[src/rtl/cpu_defs_pkg.sv]
// Shared CPU definitions: opcode encoding, instruction field positions,
// the NOP word and the instruction-stream controller state type.
package cpu_defs_pkg;

  // Opcode field width and position within a 16-bit instruction word.
  localparam int OP_W   = 5;
  localparam int OP_MSB = 15;
  localparam int OP_LSB = 11;

  // First register field position.
  localparam int R1_MSB = 10;
  localparam int R1_LSB = 8;

  // Opcode encoding shared with the CPU core.
  localparam logic [OP_W-1:0] NOP   = 5'b00000;
  localparam logic [OP_W-1:0] HALT  = 5'b00001;
  localparam logic [OP_W-1:0] LOAD  = 5'b00010;
  localparam logic [OP_W-1:0] STORE = 5'b00011;
  localparam logic [OP_W-1:0] ADD   = 5'b00100;
  localparam logic [OP_W-1:0] SUB   = 5'b00101;

  // All-zero instruction: the pipeline bubble.
  localparam logic [15:0] NOP_WORD = 16'h0000;

  // Controller states.
  typedef enum logic [2:0] {
    IDLE,
    START,
    STREAM,
    DRAIN,
    DONE
  } state_t;

endpackage

[src/rtl/prog_buffer.sv]
// Program buffer: 2**AW words of IW bits, written synchronously,
// read combinationally so the controller can register the fetched word.
module prog_buffer
  import cpu_defs_pkg::*;
#(
  parameter int AW = 8,
  parameter int IW = 16
) (
  input  logic          clock,
  input  logic          we,
  input  logic [AW-1:0] waddr,
  input  logic [IW-1:0] wdata,
  input  logic [AW-1:0] raddr,
  output logic [IW-1:0] rdata
);

  logic [IW-1:0] mem [2**AW];

  // Word write, visible on the read port from the next cycle.
  always_ff @(posedge clock) begin
    if (we) begin
      mem[waddr] <= wdata;
    end
  end

  assign rdata = mem[raddr];

endmodule

[src/rtl/instr_stream_ctrl.sv]
// Instruction stream controller: holds a program, pulses the CPU start
// strobe on a run request, streams one word per unpaused cycle, then
// flushes the pipeline with NOPs once HALT has been issued.
module instr_stream_ctrl
  import cpu_defs_pkg::*;
#(
  parameter int AW           = 8,
  parameter int IW           = 16,
  parameter int DRAIN_CYCLES = 4
) (
  input  logic          clock,
  input  logic          reset,
  input  logic          prog_we,
  input  logic [AW-1:0] prog_addr,
  input  logic [IW-1:0] prog_data,
  input  logic          run,
  input  logic          pause,
  output logic [IW-1:0] i_datain,
  output logic          cpu_enable,
  output logic          cpu_start,
  output logic          busy,
  output logic          done,
  output logic          prog_err,
  output logic [AW:0]   issued
);

  localparam int            DW       = (DRAIN_CYCLES < 1) ? 1 : $clog2(DRAIN_CYCLES + 1);
  localparam logic [AW-1:0] PTR_LAST = '1;
  localparam logic [IW-1:0] NOP_OUT  = IW'(NOP_WORD);
  localparam logic [IW-1:0] HALT_OUT = {HALT, {(IW-OP_W){1'b0}}};

  state_t        state_reg, state_next;
  logic [AW-1:0] ptr_reg, ptr_next;
  logic [AW:0]   issued_reg, issued_next;
  logic [IW-1:0] data_reg, data_next;
  logic          en_reg, en_next;
  logic          err_reg, err_next;
  logic [DW-1:0] drain_reg, drain_next;
  logic          force_halt_reg, force_halt_next;
  logic [IW-1:0] rd_word;
  logic          buf_we;

  // Writes only land while idle and out of reset; other writes are flagged.
  assign buf_we = reset && prog_we && (state_reg == IDLE);

  prog_buffer #(
    .AW(AW),
    .IW(IW)
  ) u_prog_buffer (
    .clock(clock),
    .we   (buf_we),
    .waddr(prog_addr),
    .wdata(prog_data),
    .raddr(ptr_reg),
    .rdata(rd_word)
  );

  // Next-state, pointer, counters and next instruction word.
  always_comb begin
    state_next      = state_reg;
    ptr_next        = ptr_reg;
    issued_next     = issued_reg;
    data_next       = data_reg;
    drain_next      = drain_reg;
    force_halt_next = force_halt_reg;
    err_next        = prog_we && (state_reg != IDLE);

    case (state_reg)
      IDLE: begin
        data_next = NOP_OUT;
        if (run && !prog_we) begin
          state_next      = START;
          ptr_next        = '0;
          issued_next     = '0;
          drain_next      = '0;
          force_halt_next = 1'b0;
        end
      end
      // START issues buf[0] on its way out so it lands the cycle after the
      // start pulse; STREAM keeps issuing one word per unpaused cycle.
      START, STREAM: begin
        state_next = STREAM;
        if (!pause) begin
          issued_next = issued_reg + (AW+1)'(1);
          if (force_halt_reg) begin
            data_next  = HALT_OUT;
            state_next = DRAIN;
          end else begin
            data_next = rd_word;
            if (rd_word[OP_MSB:OP_LSB] == HALT) begin
              state_next = DRAIN;
            end else if (ptr_reg == PTR_LAST) begin
              force_halt_next = 1'b1;
            end else begin
              ptr_next = ptr_reg + AW'(1);
            end
          end
        end
      end
      // HALT is on i_datain on entry; then DRAIN_CYCLES NOPs, then DONE.
      DRAIN: begin
        if (!pause) begin
          if (drain_reg == DW'(DRAIN_CYCLES)) begin
            state_next = DONE;
          end else begin
            drain_next = drain_reg + DW'(1);
            data_next  = NOP_OUT;
          end
        end
      end
      DONE: begin
        data_next = NOP_OUT;
        if (!run) begin
          state_next = IDLE;
          ptr_next   = '0;
        end
      end
      default: begin
        state_next = IDLE;
      end
    endcase

    en_next = ((state_next == IDLE) || (state_next == DONE)) ? 1'b1 : !pause;
  end

  // State and registered outputs; reset leaves the buffer contents alone.
  always_ff @(posedge clock) begin
    if (!reset) begin
      state_reg      <= IDLE;
      ptr_reg        <= '0;
      issued_reg     <= '0;
      data_reg       <= NOP_OUT;
      en_reg         <= 1'b0;
      err_reg        <= 1'b0;
      drain_reg      <= '0;
      force_halt_reg <= 1'b0;
    end else begin
      state_reg      <= state_next;
      ptr_reg        <= ptr_next;
      issued_reg     <= issued_next;
      data_reg       <= data_next;
      en_reg         <= en_next;
      err_reg        <= err_next;
      drain_reg      <= drain_next;
      force_halt_reg <= force_halt_next;
    end
  end

  assign i_datain   = data_reg;
  assign cpu_enable = en_reg;
  assign cpu_start  = (state_reg == START);
  assign busy       = (state_reg == START) || (state_reg == STREAM) || (state_reg == DRAIN);
  assign done       = (state_reg == DONE);
  assign prog_err   = err_reg;
  assign issued     = issued_reg;

endmodule

[config.mk]
export PLATFORM = asap7
export DESIGN_NAME = instr_stream_ctrl
export DESIGN_NICKNAME = d
export VERILOG_FILES = /design/src/rtl/cpu_defs_pkg.sv /design/src/rtl/prog_buffer.sv /design/src/rtl/instr_stream_ctrl.sv
export SDC_FILE = /design/constraint.sdc
export NUM_CORES = 2
export LEC_CHECK = 0
export ABC_CLOCK_PERIOD_IN_PS = 770
export BUFFER_PORTS_ARGS = -buffer_cell BUFx3_ASAP7_75t_R
export CAP_MARGIN = 20
export CELL_PAD_IN_SITES_DETAIL_PLACEMENT = 0
export CELL_PAD_IN_SITES_GLOBAL_PLACEMENT = 1
export CORE_AREA = 1 1 70.9 88.5
export CORNER = WC
export CTS_CLUSTER_SIZE = 8
export DETAILED_ROUTE_END_ITERATION = 7
export DIE_AREA = 0 0 71.9 89.5
export HOLD_SLACK_MARGIN = 5.0
export PLACE_DENSITY_LB_ADDON = 0.1
export SLEW_MARGIN = 20
export SYNTH_ARGS = -nofsm -noshare
export SYNTH_HDL_FRONTEND = slang
export SYNTH_HIERARCHICAL = 1
export SYNTH_MINIMUM_KEEP_SIZE = 0
export SYNTH_SLANG_ARGS = --single-unit
export TNS_END_PERCENT = 5
[constraint.sdc]
# times in ps, capacitances in fF
create_clock -name clock -period 770 [get_ports clock]
set_input_delay 38.5 -clock clock [delete_from_list [all_inputs] [get_ports clock]]
set_output_delay 38.5 -clock clock [all_outputs]
set_load 1 [all_outputs]
==> reports/metrics.csv <==
stage;metric;value;unit
run_status;status;finished, violations left;
run_status;failing checks;setup timing;
drt;DRC viols;0;
critical_path;Critical Path Slowest Stage Cell;DFFHQNx1;
power_and_ir_drop;Power Density;4940;nW/um^2
drt;Vias;200000;
synth;number of synthesized register bits;4138;
clocking;Worst-path clk slew;15;ps
power_and_ir_drop;Lkg Pwr;45200;nW
layout;share of cells above drive strength 1;0.237;
synth;synth cell count leaders;5716 x AO21x1, 4178 x NOR2x1, 4138 x DFFHQNx1, 2029 x BUFx2, 1306 x AND2x2;
critical_path;FF-to-FF End;ptr_reg[7];
layout;Final Non-Filler Cells;23200;
sta;final worst slack;-180;ps
synth;fraction of registers with async set or reset after synthesis;0;
synth;Synth top area share;0.432;
synth;synth warn;33;
critical_path;critical path endpoint category;flip-flop;
clocking;cts bufs inserted;587;
place;Placed Area;2800;sq um
drt;routed wire length;84900;um
clocking;Clock Path Buffers;4;
synth;average size of a mapped cell;0.126;sq um
grt;Tot GR Track Use;0.151;
grt;largest net degree at the start of global routing;73;
sta;RSZ-0062 raised after global routing;true;
sta;Slew @ Worst Pin;280;ps
layout;ANT cells;0;
clocking;clock sinks;4138;
sta;Slew Viols, Final;0;
drt;mean routed wirelength per cell;3.67;um
die;Rows;323;
clocking;CTS root buffer;BUFx24;
sta;clock skew;20.0;ps
sta;crit share post-route;1.23;
critical_path;Worst setup SP type;flip-flop;
die;io pins;59;
grt;first-pass GRT wire length;117000;um
grt;vias in the first global route;169000;
layout;max reg flops;4096;
critical_path;Top cell by count, worst path;BUFx3;
grt;total global routing overflow;0;
sta;relative slew slack;0.126;
critical_path;WS Path Type;reg2reg;
critical_path;ordered cell list for the critical path;INVx6, BUFx12f, BUFx12f, BUFx3, BUFx3, AND2x2, AO21x1, AOI21x1, AO221x1, AO33x2, OR3x1, AO32x1, OA211x2, NOR3x2, AO31x2, AO32x1, BUFx3, OR3x1, AOI211x1;
die;core area;6090;sq um
drt;vias per cell;8.62;
die;die width;71.9;um
critical_path;slowest stage delay, CP;100;ps
sta;Final Hold Vio Count;0;
critical_path;Worst EP required;963;ps
layout;Fill cells;31000;
clocking;worst-skew pair later-pin latency;204;ps
die;Die Y;89.5;um
synth;Mapped Area;2790;sq um
critical_path;crit path launch;ptr_reg[0];
layout;Nets;22200;
synth;register area share after synthesis;0.432;
min_path;Worst Min Path Start;prog_data[12];
place;Post-DP HPWL;53700;um
sta;Fmax;1.05;GHz
critical_path;crit path DAT;1142;ps
place;placer congestion estimate;0.594;
job;max_cap viols;0;
place;Placed Cells;22300;
die;die area;6440;sq um
clocking;H-Tree Depth;6;
sta;worst hold margin;32.6;ps
critical_path;buffers and inverters on the worst path;6;
synth;Mapped Nets;22200;
die;Starting Density;0.459;
layout;fin area;3100;sq um
critical_path;CP top delay family;compound AO/OA/AOI/OAI gates;
min_path;Hold Crit Endpoint;u_prog_buffer/mem[155][12];
synth;synth unique cells;48;
synth;Synth area leaders;DFFHQNx1 43%, AO21x1 18%, NOR2x1 13%;
synth;Post-synth top flop;DFFHQNx1;
drt;TritonRoute pass-1 iters;5;
critical_path;reg2reg path depth;19;
layout;area grow syn2layout;11.1;%
min_path;hold path depth;6;
synth;leading area contributor after synthesis;DFFHQNx1;
sta;final setup fails;40;
sta;min Tclk post-route;950;ps
drt;initial drt markers;4821;
power_and_ir_drop;Max VDD drop;0.00371;V
clocking;CTS tree;built;
synth;most frequent cell after synthesis;AO21x1;
synth;cell count after synthesis;22100;
critical_path;worst r2r src;ptr_reg[0];
critical_path;CP max FO;6;
layout;final core utilization;0.510;
min_path;type of the most critical hold path;in2reg;
place;input/output buffers;58;
drt;Routed Antenna Nets;0;
critical_path;r2r setup slk;-180;ps
layer usage:
metal,wire length [um],part of all wire,vias to the layer above,global-route usage
M7,0,0,-,0
M6,66,0.00078,0,0.000898
M5,1670,0.020,16,0.0202
M4,8820,0.10,1170,0.0451
M3,41600,0.49,10700,0.316
M2,32700,0.39,114000,0.350
M1,-,-,73700,-
worst reg2reg max path, stage delays in order, from the launching register on:
cell and delay, ps:
DFFHQNx1 100, INVx6 29, BUFx12f 33, BUFx12f 71
BUFx3 42, BUFx3 34, AND2x2 32, AO21x1 25
AOI21x1 14, AO221x1 59, AO33x2 71, OR3x1 45
AO32x1 69, OA211x2 84, NOR3x2 25, AO31x2 42
AO32x1 66, BUFx3 46, OR3x1 27, AOI211x1 25
cell usage in the layout, fill, tap and decap left out, types with 51 or more instances in the layout:
master    instances
BUFx10           59
AOI21x1         184
DFFHQNx1       4138
OA211x2        1103
OAI21x1         145
OA21x2          161
BUFx2           699
OAI22x1         110
NOR2x1         4178
AO221x1         124
OR2x2           336
BUFx6f          308
BUFx24          613
BUFx5           112
AO21x1         5707
OR3x1           254
AOI211x1        104
NAND2x1         920
BUFx12f          51
AND2x2         1304
AND3x1          182
BUFx3           311
INVx1           782
power by group:
group / internal [W] / switching (W)
clock network: 0.00627 / 0.00224
registers: 0.00542 / 0.000158
logic: 0.000601 / 0.000593
kinds of logic (layout without fill, tap and decap cells):
logic type             Yosys count  in the layout  synth area share
XOR/XNOR                         3              3          0.000177
buffers and inverters         2974           3021            0.0704
AND/OR/NAND/NOR               7292           7292             0.229
flip-flops                    4138           4138             0.432
AO/OA/AOI/OAI                 7737           7737             0.268
what timing repair did:
action,4_1_cts,5_1_grt
cloned,7,2
hold endpoints to repair,3481,0
hold buffers,140,0
setup endpoints to repair,26,26
pin swaps,32,18
setup buffers,16,6
worst max-delay path by stage:
stage	slack (ps)	end	cells after the start
6_report	-180	ptr_reg[7]	19
5_1_grt	-176	ptr_reg[7]	19
4_1_cts	-145	ptr_reg[7]	17
3_5_place_dp	-205	ptr_reg[7]	17
3_3_place_gp	-208	ptr_reg[7]	17
2_1_floorplan	-71	ptr_reg[1]	21
metrics by stage:
step / setup WS, ps / setup TNS [ps] / total power, W
after floorplan: -70.7 / -454 / 0.00669
after global placement: -208 / -4050 / 0.00688
after detailed placement: -205 / -4072 / 0.00689
after CTS: -145 / -2640 / 0.0154
after global routing: -176 / -3362 / 0.0156
final: -180 / -3527 / 0.0153
area by class of cell:
cell class              instances  area, sq um  area share
repair buffers               1587          169      0.0544
clock buffers                 612          268      0.0862
clock inverters                21         4.94     0.00159
inverters                     799         36.1      0.0116
flip-flops and latches       4138         1210       0.389
well taps                     971         28.3     0.00912
multi-input cells           15000         1390       0.448
repair inverters                2        0.569    0.000183
No activity file was read; power rests on OpenSTA's default activity.
